$ cat config.mk
export PLATFORM = asap7
export DESIGN_NAME = cart_rom_reader_flat
export DESIGN_NICKNAME = d
export VERILOG_FILES = /design/src/rtl/cart_rom_reader_if.sv /design/src/rtl/cart_rom_reader.sv /design/src/flat_wrapper.sv
export SDC_FILE = /design/constraint.sdc
export NUM_CORES = 1
export LEC_CHECK = 0
export BUFFER_PORTS_ARGS = -buffer_cell BUFx2_ASAP7_75t_R
export CORE_ASPECT_RATIO = 1.4
export CORE_MARGIN = 1.5
export CORE_UTILIZATION = 53
export CORNER = TC
export DETAILED_ROUTE_END_ITERATION = 7
export PLACE_DENSITY = 0.8
export SKIP_LAST_GASP = 1
export SLEW_MARGIN = 5
export SYNTH_ARGS = -nofsm -noshare
export SYNTH_HDL_FRONTEND = slang
export SYNTH_SLANG_ARGS = --single-unit
$ cat constraint.sdc
# times in ps, capacitances in fF
create_clock -name clk_8m -period 300 [get_ports clk_8m]
set_input_delay 45 -clock clk_8m [delete_from_list [all_inputs] [get_ports clk_8m]]
set_output_delay 45 -clock clk_8m [all_outputs]
set_load 5 [all_outputs]
$ cat src/rtl/cart_rom_reader_if.sv
// Request/response handshake between the splash generator (master) and the
// cartridge ROM reader (slave).
interface cart_rom_reader_if #(
  parameter int ADDR_W = 16
);
  logic [ADDR_W-1:0] rom_addr;
  logic              rom_rd;
  logic              rom_bsy;
  logic [7:0]        rom_data;

  modport master (
    output rom_addr, rom_rd,
    input  rom_bsy, rom_data
  );

  modport slave (
    input  rom_addr, rom_rd,
    output rom_bsy, rom_data
  );
endinterface

$ cat src/rtl/cart_rom_reader.sv
// Turns each rising edge of rom_rd into one timed read cycle on the cartridge
// bus (setup, strobe, sample) and returns the byte on rom_data.
module cart_rom_reader #(
  parameter int SETUP_CYC  = 1,
  parameter int ACCESS_CYC = 4,
  parameter int ADDR_W     = 16
) (
  input  logic              clk_8m,
  input  logic              rst_n,
  cart_rom_reader_if.slave  rom,
  input  logic              bus_grant,
  output logic              bus_active,
  output logic [ADDR_W-1:0] cart_a,
  input  logic [7:0]        cart_d,
  output logic              cart_rd_n
);

  typedef enum logic [1:0] {
    IDLE,
    WAIT_GNT,
    SETUP,
    STROBE
  } state_e;

  localparam logic [7:0] SETUP_LD  = 8'(SETUP_CYC - 1);
  localparam logic [7:0] ACCESS_LD = 8'(ACCESS_CYC - 1);

  state_e            state_q, state_d;
  logic [7:0]        cnt_q, cnt_d;
  logic              bsy_q, bsy_d;
  logic              rd_q;
  logic [7:0]        data_q, data_d;
  logic [ADDR_W-1:0] cart_a_q, cart_a_d;
  logic              rd_n_q, rd_n_d;
  logic              active_q, active_d;
  logic              rd_rise;

  assign rd_rise = rom.rom_rd & ~rd_q;

  // Combinational term lets the requester see busy in the request cycle itself.
  assign rom.rom_bsy  = bsy_q | (rd_rise & (state_q == IDLE));
  assign rom.rom_data = data_q;
  assign cart_a       = cart_a_q;
  assign cart_rd_n    = rd_n_q;
  assign bus_active   = active_q;

  always_comb begin
    // NOTE: every signal gets a default hold value first so no path through
    // the case statement leaves it unassigned, which would infer a latch.
    state_d  = state_q;
    cnt_d    = cnt_q;
    bsy_d    = bsy_q;
    data_d   = data_q;
    cart_a_d = cart_a_q;
    rd_n_d   = rd_n_q;
    active_d = active_q;

    unique case (state_q)
      IDLE: begin
        if (rd_rise) begin
          cart_a_d = rom.rom_addr;
          bsy_d    = 1'b1;
          cnt_d    = SETUP_LD;
          if (bus_grant) begin
            state_d  = SETUP;
            active_d = 1'b1;
          end else begin
            state_d  = WAIT_GNT;
          end
        end
      end
      WAIT_GNT: begin
        if (bus_grant) begin
          state_d  = SETUP;
          active_d = 1'b1;
        end
      end
      SETUP: begin
        if (cnt_q == 8'd0) begin
          rd_n_d  = 1'b0;
          cnt_d   = ACCESS_LD;
          state_d = STROBE;
        end else begin
          cnt_d = cnt_q - 8'd1;
        end
      end
      STROBE: begin
        // cart_d is sampled on the last strobe edge; cart_a stays put afterwards
        // to give the cartridge address hold time.
        if (cnt_q == 8'd0) begin
          data_d   = cart_d;
          rd_n_d   = 1'b1;
          bsy_d    = 1'b0;
          active_d = 1'b0;
          state_d  = IDLE;
        end else begin
          cnt_d = cnt_q - 8'd1;
        end
      end
      default: state_d = IDLE;
    endcase
  end

  // NOTE: state is updated with non-blocking assignments so every flop samples
  // the pre-edge values, independent of statement order.
  always_ff @(posedge clk_8m or negedge rst_n) begin
    if (!rst_n) begin
      state_q  <= IDLE;
      cnt_q    <= 8'd0;
      bsy_q    <= 1'b0;
      rd_q     <= 1'b0;
      data_q   <= 8'h00;
      cart_a_q <= '0;
      rd_n_q   <= 1'b1;
      active_q <= 1'b0;
    end else begin
      state_q  <= state_d;
      cnt_q    <= cnt_d;
      bsy_q    <= bsy_d;
      rd_q     <= rom.rom_rd;
      data_q   <= data_d;
      cart_a_q <= cart_a_d;
      rd_n_q   <= rd_n_d;
      active_q <= active_d;
    end
  end

endmodule
$ cat src/flat_wrapper.sv
// flat-port wrapper written by rule: the top's interface ports become plain ports
module cart_rom_reader_flat 
#(
  parameter int SETUP_CYC  = 1,
  parameter int ACCESS_CYC = 4,
  parameter int ADDR_W     = 16
)
  (clk_8m, rst_n, bus_grant, bus_active, cart_a, cart_d, cart_rd_n, rom_rom_addr, rom_rom_rd, rom_rom_bsy, rom_rom_data);
  cart_rom_reader_if #(.ADDR_W(ADDR_W)) rom_i ();
  input  logic clk_8m;
  input  logic rst_n;
  input  logic bus_grant;
  output logic bus_active;
  output logic [ADDR_W-1:0] cart_a;
  input  logic [7:0] cart_d;
  output logic cart_rd_n;
  input wire logic [$bits(rom_i.rom_addr)-1:0] rom_rom_addr;
  input wire logic [$bits(rom_i.rom_rd)-1:0] rom_rom_rd;
  output wire logic [$bits(rom_i.rom_bsy)-1:0] rom_rom_bsy;
  output wire logic [$bits(rom_i.rom_data)-1:0] rom_rom_data;
  assign rom_i.rom_addr = rom_rom_addr;
  assign rom_i.rom_rd = rom_rom_rd;
  assign rom_rom_bsy = rom_i.rom_bsy;
  assign rom_rom_data = rom_i.rom_data;
  cart_rom_reader #(.SETUP_CYC(SETUP_CYC), .ACCESS_CYC(ACCESS_CYC), .ADDR_W(ADDR_W)) u_core (.clk_8m(clk_8m), .rst_n(rst_n), .rom(rom_i), .bus_grant(bus_grant), .bus_active(bus_active), .cart_a(cart_a), .cart_d(cart_d), .cart_rd_n(cart_rd_n));
endmodule
==> results of run 1 <==
==> registers in the layout, summed over array words and instances (netlist names) <==
| signal | cells |
|---|---|
| u_core.cnt_q | 8 |
| u_core.state_q | 2 |
| u_core.rd_q | 1 |
| u_core.cart_rd_n | 1 |
| u_core.cart_a | 16 |
| u_core.rom.rom_data | 8 |
| u_core.bus_active | 1 |
| u_core.bsy_q | 1 |
==> power groups by stage <==
| stage | clock, W | sequential [W] | combinational (W) |
|---|---|---|---|
| 2_1_floorplan | 0 | 0.0000930 | 0.00000524 |
| 3_5_place_dp | 0 | 0.0000930 | 0.0000151 |
| 6_report | 0.0000725 | 0.0000899 | 0.0000154 |
| 5_1_grt | 0.0000777 | 0.0000898 | 0.0000164 |
| 4_1_cts | 0.0000736 | 0.0000899 | 0.0000153 |
| 3_3_place_gp | 0 | 0.0000930 | 0.0000151 |
==> worst register-to-register path: cells and delay by family (launching register included) <==
| kind | cells | stage delay (ps) |
|---|---|---|
| and+or+nand+nor | 3 | 125 |
| buffers and inverters | 1 | 34 |
| AOI/OAI and AO/OA | 1 | 26 |
| DFF | 1 | 75 |
==> cells by family after synthesis <==
group                     after synthesis  synth area share, %
xor gates and xnor gates                2                 1.24
AOI/OAI and AO/OA                      47                 18.5
DFF                                    38                 55.5
other                                   1                0.169
and+or+nand+nor                        46                 16.3
buffers and inverters                  42                 8.21
==> repair_timing <==
| action | 4_1_cts | 5_1_grt |
|---|---|---|
| endpoints found under the hold margin | 1 | 0 |
| hold buffers | 1 | 0 |
| setup endpoints to repair | 0 | 0 |
==> metrics by stage <==
step,std cells,cell area [µm²]
after floorplan,213,27.6
after global placement,327,33.4
after detailed placement,327,33.4
after CTS,334,34.0
after global routing,334,34.0
final,334,34.0
==> area by class of cell <==
type                            instances  area [µm²]
Timing Repair Buffer                   62        4.74
Clock buffer                            6       0.539
Tie cell                               38        1.66
Inverter                               35        1.53
Tap cell                               60        1.75
Multi-Input combinational cell         95        9.36
Fill cell                             260        13.7
Sequential cell                        38        14.4
==> cell usage in the layout (no fill, tap or decap) <==
master	count
AND2x2	1
AND3x1	21
AND4x2	2
AO21x1	22
AO21x2	10
AO221x1	1
AO22x1	1
AO32x1	1
AOI21x1	6
AOI22x1	2
BUFx2	60
BUFx3	5
BUFx6f	2
BUFx8	1
DFFASRHQNx1	38
INVx1	35
NAND2x1	4
NAND3x1	2
NOR2x1	11
OA21x2	1
OAI21x1	2
OAI22x1	1
OR3x1	5
TIEHIx1	38
XNOR2x2	2
==> cells in the mapped netlist <==
cell	n
XNOR2x2	2
AOI21x1	6
NAND3x1	2
BUFx3	1
TIEHIx1	1
AO32x1	1
AOI22x1	2
NAND2x1	4
NOR2x1	11
AO221x1	1
AO21x2	10
AND3x1	21
OAI22x1	1
AND4x2	2
BUFx2	5
OR3x1	5
AND2x2	1
OAI21x1	2
AO21x1	22
DFFASRHQNx1	38
OA21x2	1
BUFx6f	1
AO22x1	1
INVx1	35
==> metal layers <==
metal / track usage (%) / up-vias / routed length, µm
M1: - / 729 / -
M2: 13.2 / 1010 / 172
M3: 12.0 / 121 / 237
M4: 1.99 / 42 / 43
M5: 4.31 / 0 / 45
M6: 0 / 0 / 0
M7: 0 / - / 0
==> worst paths after layout <==
path                                          startpoint                            endpoint  slack, ps  cells past startpoint
min                                     rom_rom_addr[14]       u_core.cart_a[14]$_DFFE_PN0P_          7                      3
max in group asynchronous                          rst_n         u_core.cnt_q[1]$_DFFE_PN0P_        210                      2
min reg2reg                u_core.cart_a[14]$_DFFE_PN0P_       u_core.cart_a[14]$_DFFE_PN0P_         56                      1
min in group asynchronous                          rst_n  u_core.rom.rom_data[7]$_DFFE_PN0P_          9                      1
max reg2reg                  u_core.cnt_q[1]$_DFFE_PN0P_  u_core.rom.rom_data[4]$_DFFE_PN0P_         37                      5
max                        u_core.state_q[0]$_DFFE_PN0P_                         rom_rom_bsy         21                      4
==> results.py, run 1 <==
metrics = {
    "run_status": {
        "status": "finished, final reports clean",
    },
    "clock_tree": {
        "cts-root-buf": "BUFx2",
        "cts_max_path_buffers": 2,
        "cts_made_buffers": 5,
        "post-cts-setup-buffer-count": 0,
        "cts-resized-gates": 0,
        "cts.sinks": 38,
        "clock_latency_ps": 51,
        "htreeDepth": 2,
        "path_clk_slew_ps": 33,
        "cts_tree": "done",
    },
    "grt": {
        "grt_pass1_wl_um": 809,
        "track_usage_pct": 6.36,
        "grt_pass1_vias": 1779,
        "grt_max_degree": 32,
        "grt-ovfl-total": 0,
    },
    "synthesis": {
        "synth_top_area_share_pct": 55.5,
        "synth_area_um2": 25.9,
        "syn_avg_cell_area_um2": 0.147,
        "synthCells": 176,
        "yosysTopAreaCell": "DFFASRHQNx1",
        "yosys_warnings": 1,
        "yosysSeqAreaShare_pct": 55.5,
        "synth_area_leaders": "DFFASRHQNx1 (56%), AO21x1 (7.4%), AND3x1 (7.1%), INVx1 (5.9%), AO21x2 (3.9%)",
        "yosys.cell_types.count": 24,
        "ys_ff_latch": 38,
    },
    "route": {
        "drc": 0,
        "firstDrtPassIters": 3,
        "vias": 1902,
        "drt_iter0_drc": 39,
        "routed_via_density": 5.69,
        "wl_per_cell_um": 1.49,
        "routed_wl_um": 498,
        "final_antenna_net_count": 0,
    },
    "floorplanning": {
        "core_um2": 47.7,
        "start_util_pct": 54.4,
        "die_y_um": 11.3,
        "dieArea_um2": 101,
        "io_pins": 55,
        "rows": 30,
        "die_w_um": 8.91,
    },
    "pwr": {
        "p_sw_w": 0.0000541,
        "power_density_mw_per_mm2": 5230,
        "peakVddDrop_uv": 2820,
        "seqPwrFrac_pct": 50.6,
        "internal-power_w": 0.000124,
        "swShare_pct": 30.4,
        "p_clk_share_pct": 40.8,
        "leakage_nw": 28.3,
        "p_comb_share_pct": 8.6,
        "finalPower_w": 0.000178,
    },
    "worst_setup_path": {
        "cp-end-kind": "output pin",
        "worstPathArrival_ps": 234,
        "cp_slowest_cell": "DFFASRHQNx1",
        "worst_path_most_repeated_cell": "NAND2x1",
        "critPathBufInv": 1,
        "critPathRequiredTime_ps": 255,
        "cpPeakStageDelay_ps": 84,
        "crit_chain": "AND3x1 -> NAND2x1 -> NAND2x1 -> BUFx2",
        "path_class": "flip-flop to output pin",
        "critPathMaxFanout": 5,
        "startpoint_type": "flip-flop",
        "cp_top_family": "flip-flops",
    },
    "layout": {
        "n_antenna_cell": 0,
        "final_nets": 303,
        "drive_gt1_share_pct": 30.7,
        "utilization_pct": 71.3,
        "area_growth_pct": 31.0,
    },
    "timing": {
        "fin_crit_ps": 279,
        "fin_hold_ws_ps": 7.03,
        "setup_ws_ps": 20.5,
        "rsz0062_at_grt": "false",
        "tns_ps": 0,
        "drv_slew": 0,
        "period_share_pct": 93.2,
        "tightest_slew_ps": 139,
        "max_freq_mhz": 3580,
        "setup_viol": 0,
        "hold_violations": 0,
        "max-slew-margin-rel_pct": 56.7,
        "skew_ps": 4.30,
    },
    "run": {
        "drv_cap": 0,
    },
    "placement": {
        "dp_hpwl_um": 376,
        "port-buffer-count": 54,
        "pre_cts_slack_ps": 46.6,
        "gp_congestion": 0.502,
    },
    "worst_hold_path": {
        "hold_path.class": "input pin to flip-flop",
    },
}
Note: power is estimated with default switching activity, not from simulation.
==> run 2: changes to the inputs <==
Settings changed: BUFFER_PORTS_ARGS -buffer_cell BUFx2_ASAP7_75t_R to -buffer_cell BUFx3_ASAP7_75t_R, CORE_UTILIZATION 53 to 40, PLACE_DENSITY 0.8 to 0.64.
==> run 2 against run 1 <==
Compared with the run above: global-route usage fell by 1.0 points; combinational power rose by 15%; largest power group is now the clock network; flip-flop and latch count did not move; count of clock-buffer cells in the layout rose by 2; highest routed layer unchanged; final cell count rose by 3.3%; routed wire length rose by 3.8%; design area rose by 3.9%; die area rose by 22%.
==> results.py, run 2 (synthesized netlist as in run 1, its figures left out) <==
metrics = {
    "layout": {
        "area_growth_pct": 36.1,
        "n_antenna_cell": 0,
        "drive_gt1_share_pct": 31.4,
        "layout_commonest_cell": "BUFx3",
        "final_nets": 304,
        "fillCellCount": 380,
        "largest_register_ffs": 16,
        "mostFrequentLayoutCells": "BUFx3 (58), DFFASRHQNx1 (38), TIEHIx1 (38)",
    },
    "timing": {
        "max-slew-margin-rel_pct": 63.8,
        "rsz0062_at_grt": "false",
        "setup_viol": 0,
        "tns_ps": 0,
        "skew_ps": 4.71,
        "tightest_slew_ps": 116,
        "max_freq_mhz": 3560,
        "hold_violations": 0,
        "drv_slew": 0,
        "period_share_pct": 93.6,
        "fin_crit_ps": 281,
    },
    "floorplanning": {
        "core_um2": 62.0,
        "io_pins": 55,
        "rows": 34,
        "start_util_pct": 41.9,
        "dieArea_um2": 123,
        "die_y_um": 12.5,
        "die_w_um": 9.81,
    },
    "placement": {
        "port-buffer-count": 54,
        "dp_hpwl_um": 390,
        "gp_congestion": 0.516,
    },
    "grt": {
        "grt_pass1_wl_um": 843,
        "grt_max_degree": 39,
        "grt_pass1_vias": 1758,
        "track_usage_pct": 5.34,
        "grt-ovfl-total": 0,
    },
    "route": {
        "routed_via_density": 5.39,
        "drc": 0,
        "routed.top_layer": "M5",
        "wl_per_cell_um": 1.50,
        "m2Wirelength_um": 192,
        "wl_m3_um": 251,
        "routed_wl_um": 517,
        "final_antenna_net_count": 0,
        "drt_iter0_drc": 36,
        "wl_m4_um": 33,
        "firstDrtPassIters": 3,
        "vias": 1860,
    },
    "run": {
        "drv_cap": 0,
    },
    "worst_setup_path": {
        "critPathMaxFanout": 28,
        "path_class": "flip-flop to output pin",
        "cpPeakStageDelay_ps": 71,
        "critPathRequiredTime_ps": 255,
        "worst_path_most_repeated_cell": "NAND2x1",
        "crit_chain": "BUFx4f -> NAND2x1 -> NAND2x1 -> BUFx3",
        "cp_slowest_cell": "DFFASRHQNx1",
        "cp-end-kind": "output pin",
        "startpoint_type": "flip-flop",
        "worstPathArrival_ps": 236,
    },
    "pwr": {
        "leakage_nw": 31.3,
        "peakVddDrop_uv": 1770,
        "power_density_mw_per_mm2": 5670,
        "finalPower_w": 0.000200,
    },
    "clock_tree": {
        "cts.sinks": 38,
        "cts_made_buffers": 5,
        "clock_latency_ps": 52,
        "cts_tree": "done",
        "cts-root-buf": "BUFx2",
        "post-cts-setup-buffer-count": 0,
        "cts_max_path_buffers": 2,
        "path_clk_slew_ps": 34,
        "htreeDepth": 2,
    },
    "worst_hold_path": {
        "hold_path.class": "input pin to flip-flop",
    },
    "run_status": {
        "status": "finished, final reports clean",
    },
}
[run 2: cell types whose count changed in the layout (fill, tap and decap cells not counted), sizes merged]
cell  previous run  this run
BUF             68        71
[run 2: layout make-up]
class	count	area, µm²	share of cell area [%]
Clock buffer	8	0.816	2.31
Inverter	35	1.53	4.34
Multi-Input combinational cell	95	9.36	26.5
Sequential cell	38	14.4	40.8
Tap cell	68	1.98	5.62
Tie cell	38	1.66	4.71
Timing Repair Buffer	63	5.55	15.7
[run 2: per-stage QoR]
stage	cell area [µm²]	utilization (%)	setup slack [ps]	cells	hold WS, ps
finish	35.3	57.0	19.1	345	7.01
global route	35.3	57.0	3.38	345	1.92
CTS	35.1	56.7	10.5	343	1.82
detailed placement	34.2	55.3	34.0	334	52.8
global placement	34.2	55.3	36.4	334	52.8
floorplan	27.6	-	23.8	213	18.3
[run 2: timing repair]
| item | 4_1_cts | 5_1_grt |
|---|---|---|
| hold buffers | 1 | 2 |
| endpoints found under the hold margin | 1 | 2 |
| gates resized for setup | 0 | 2 |
| endpoints found under the setup margin | 0 | 1 |
[run 2: power breakdown]
group          internal, W  switching [W]  total [W]
Clock            0.0000452      0.0000473  0.0000926
Sequential       0.0000896    0.000000218  0.0000898
Combinational   0.00000792     0.00000972  0.0000177
[run 2: routing by layer]
layer / track usage [%] / vias up
M1: - / 733
M2: 11.1 / 989
M3: 10.5 / 100
M4: 1.75 / 38
M5: 2.91 / 0
M6: 0 / 0
M7: 0 / -
[run 2: worst max-delay path, delay by kind of cell (launching register included)]
kind                   cells  cell delay [ps]
and+or+nand+nor            2               40
buffers and inverters      2               68
DFF                        1               71
[run 2: path summary, 6_finish.rpt]
kind / startpoint / to / slack (ps) / cells after the start
worst max-delay path: u_core.state_q[1]$_DFFE_PN0P_ / rom_rom_bsy / 19 / 4
min in group asynchronous: rst_n / u_core.cart_a[3]$_DFFE_PN0P_ / 17 / 2
worst min-delay path: rom_rom_rd / u_core.rd_q$_DFF_PN0_ / 7 / 2
worst min register to register: u_core.cart_a[14]$_DFFE_PN0P_ / u_core.cart_a[14]$_DFFE_PN0P_ / 56 / 1
worst max register to register: u_core.cnt_q[1]$_DFFE_PN0P_ / u_core.rom.rom_data[0]$_DFFE_PN0P_ / 29 / 5
max in group asynchronous: rst_n / u_core.cart_rd_n$_DFFE_PN1P_ / 223 / 2
==> run 3: changes to the inputs <==
Settings changed: ABC_AREA set to 1, PLACE_DENSITY 0.64 to 0.62.
==> run 3 against run 2 <==
Compared with the run above: die area up 11%; clock skew up 0.87 ps; via count up 12%; non-clock buffer count up 24; critical path type unchanged; critical endpoint unchanged; largest cell class unchanged; largest power group is now combinational logic.
==> results.py, run 3 <==
metrics = {
    "worst_setup_path": {
        "critPathMaxFanout": 7,
        "crit_chain": "NAND2x1 -> OAI21x1 -> BUFx3",
        "cp_slowest_cell": "DFFASRHQNx1",
        "critPathRequiredTime_ps": 255,
        "startpoint_type": "flip-flop",
        "worstPathArrival_ps": 240,
        "path_class": "flip-flop to output pin",
        "cp-end-kind": "output pin",
        "cpPeakStageDelay_ps": 94,
    },
    "timing": {
        "setup_ws_ps": 14.7,
        "skew_ps": 5.58,
        "max-slew-margin-rel_pct": 61.8,
        "hold_violations": 0,
        "max_freq_mhz": 3510,
        "fin_crit_ps": 285,
        "period_share_pct": 95.1,
        "rsz0062_at_grt": "false",
        "drv_slew": 0,
        "tightest_slew_ps": 122,
        "setup_viol": 0,
        "tns_ps": 0,
    },
    "pwr": {
        "power_density_mw_per_mm2": 24900,
        "peakVddDrop_uv": 5480,
        "leakage_nw": 27.0,
    },
    "placement": {
        "dp_hpwl_um": 422,
        "port-buffer-count": 54,
        "gp_congestion": 0.542,
        "place_area_um2": 38.3,
        "pre_cts_slack_ps": 36.7,
    },
    "synthesis": {
        "yosysSeqAreaShare_pct": 48.2,
        "synth_area_um2": 29.9,
        "yosys_warnings": 1,
        "yosysMostFrequentCell": "INVx1",
        "synthCells": 210,
        "syn_avg_cell_area_um2": 0.142,
        "ys_ff_latch": 38,
        "yosys.cell_types.count": 25,
        "synth-main-ff-cell": "DFFASRHQNx1",
        "synth_area_leaders": "DFFASRHQNx1 (48%), NAND2x1 (7.0%), OAI21x1 (6.6%), NOR2x1 (6.4%), INVx1 (6.0%)",
        "async_flop_share_pct": 100,
        "synth_top_cells_by_count": "INVx1 (41), DFFASRHQNx1 (38), NAND2x1 (24)",
        "yosysTopAreaCell": "DFFASRHQNx1",
        "synth_top_area_share_pct": 48.2,
    },
    "floorplanning": {
        "die_w_um": 10.3,
        "io_pins": 55,
        "core_um2": 72.8,
        "dieArea_um2": 136,
        "rows": 37,
        "die_y_um": 13.2,
        "start_util_pct": 41.0,
    },
    "clock_tree": {
        "cts_tree": "done",
        "cts-resized-gates": 0,
        "cts.sinks": 38,
        "clock_latency_ps": 55,
        "cts_made_buffers": 5,
        "cts_max_path_buffers": 2,
        "ctsHoldBuffers": 10,
        "post-cts-setup-buffer-count": 0,
        "cts-root-buf": "BUFx2",
        "htreeDepth": 2,
        "path_clk_slew_ps": 37,
    },
    "run_status": {
        "status": "finished, final reports clean",
    },
    "run": {
        "drv_cap": 0,
    },
    "route": {
        "routed_wl_um": 551,
        "vias": 2081,
        "drt_iter0_drc": 48,
        "firstDrtPassIters": 4,
        "drc": 0,
        "wl_per_cell_um": 1.34,
        "final_antenna_net_count": 0,
        "routed_via_density": 5.08,
    },
    "grt": {
        "grt_pass1_vias": 1979,
        "grt-ovfl-total": 0,
        "grt_max_degree": 39,
        "grt_pass1_wl_um": 914,
        "track_usage_pct": 5.15,
    },
    "layout": {
        "area_growth_pct": 37.1,
        "utilization_pct": 56.3,
        "final_nets": 363,
        "n_antenna_cell": 0,
        "drive_gt1_share_pct": 36.3,
        "layout_commonest_cell": "BUFx3",
        "mostFrequentLayoutCells": "BUFx3 (58), INVx1 (41), DFFASRHQNx1 (38), TIEHIx1 (38), BUFx2 (32)",
        "finalInstanceArea_um2": 41.0,
        "largest_register_ffs": 16,
    },
    "worst_hold_path": {
        "hold_path.class": "input pin to asynchronous set/reset pin",
    },
}
==> run 3: cell type report <==
class                   count  area, µm²
clock buffers               6      0.539
inverters                  42       1.85
fillers                   415       31.9
well taps                  74       2.16
multi-input cells         123       12.9
flip-flops and latches     38       14.4
repair buffers             87       7.33
clock inverters             2      0.146
tie cells                  38       1.66
==> run 3: logic make-up (layout without fill, tap and decap cells) <==
family                 Yosys count  after routing  synth area share, %
other                            1             38                0.146
buffers and inverters           48            137                 8.59
XOR/XNOR                         3              3                 1.61
AND/OR/NAND/NOR                 65             65                 22.1
AO/OA/AOI/OAI                   55             55                 19.4
flip-flops                      38             38                 48.2
==> run 3: routing by layer <==
layer  global-route usage (%)  routed length [µm]  vias up
M7                          0                   0        -
M6                          0                   0        0
M5                       2.86                  38        2
M4                       2.66                  38       39
M3                       10.0                 277       86
M2                       9.84                 196     1098
M1                          -                   -      856
==> run 3: final timing paths <==
check                                              startpoint                                 end  slack [ps]  cells past startpoint
min in group clk_8m                                rom_rom_rd               u_core.rd_q$_DFF_PN0_          18                      3
worst min-delay path                                    rst_n       u_core.bus_active$_DFFE_PN0P_          11                      2
worst max-delay path            u_core.state_q[1]$_DFFE_PN0P_                         rom_rom_bsy          15                      3
worst max register to register    u_core.cnt_q[1]$_DFFE_PN0P_  u_core.rom.rom_data[3]$_DFFE_PN0P_          28                      5
worst min register to register  u_core.bus_active$_DFFE_PN0P_       u_core.bus_active$_DFFE_PN0P_          57                      1
max in group asynchronous                               rst_n        u_core.cart_rd_n$_DFFE_PN1P_         224                      2
==> run 3: worst max-delay path: cells and delay by family, from the launching register on <==
kind / cells / cell delay [ps]
and+or+nand+nor: 1 / 42
DFF: 1 / 94
AOI/OAI and AO/OA: 1 / 20
buffers and inverters: 1 / 28
==> run 3: stage by stage <==
step | hold WS (ps) | instances | power (W)
after floorplan | 18.3 | 247 | 0.000805
after global placement | 50.3 | 375 | 0.000940
after detailed placement | 50.5 | 375 | 0.000942
after CTS | 0.00878 | 393 | 0.00103
after global routing | 9.24 | 410 | 0.00106
final | 10.6 | 410 | 0.00102
==> run 3: power breakdown <==
| part | internal (W) | switching [W] | total, W |
|---|---|---|---|
| Sequential | 0.000245 | 0.0000657 | 0.000311 |
| Clock | 0.0000308 | 0.0000512 | 0.0000820 |
| Combinational | 0.000264 | 0.000362 | 0.000627 |
| Total | 0.000541 | 0.000479 | 0.00102 |
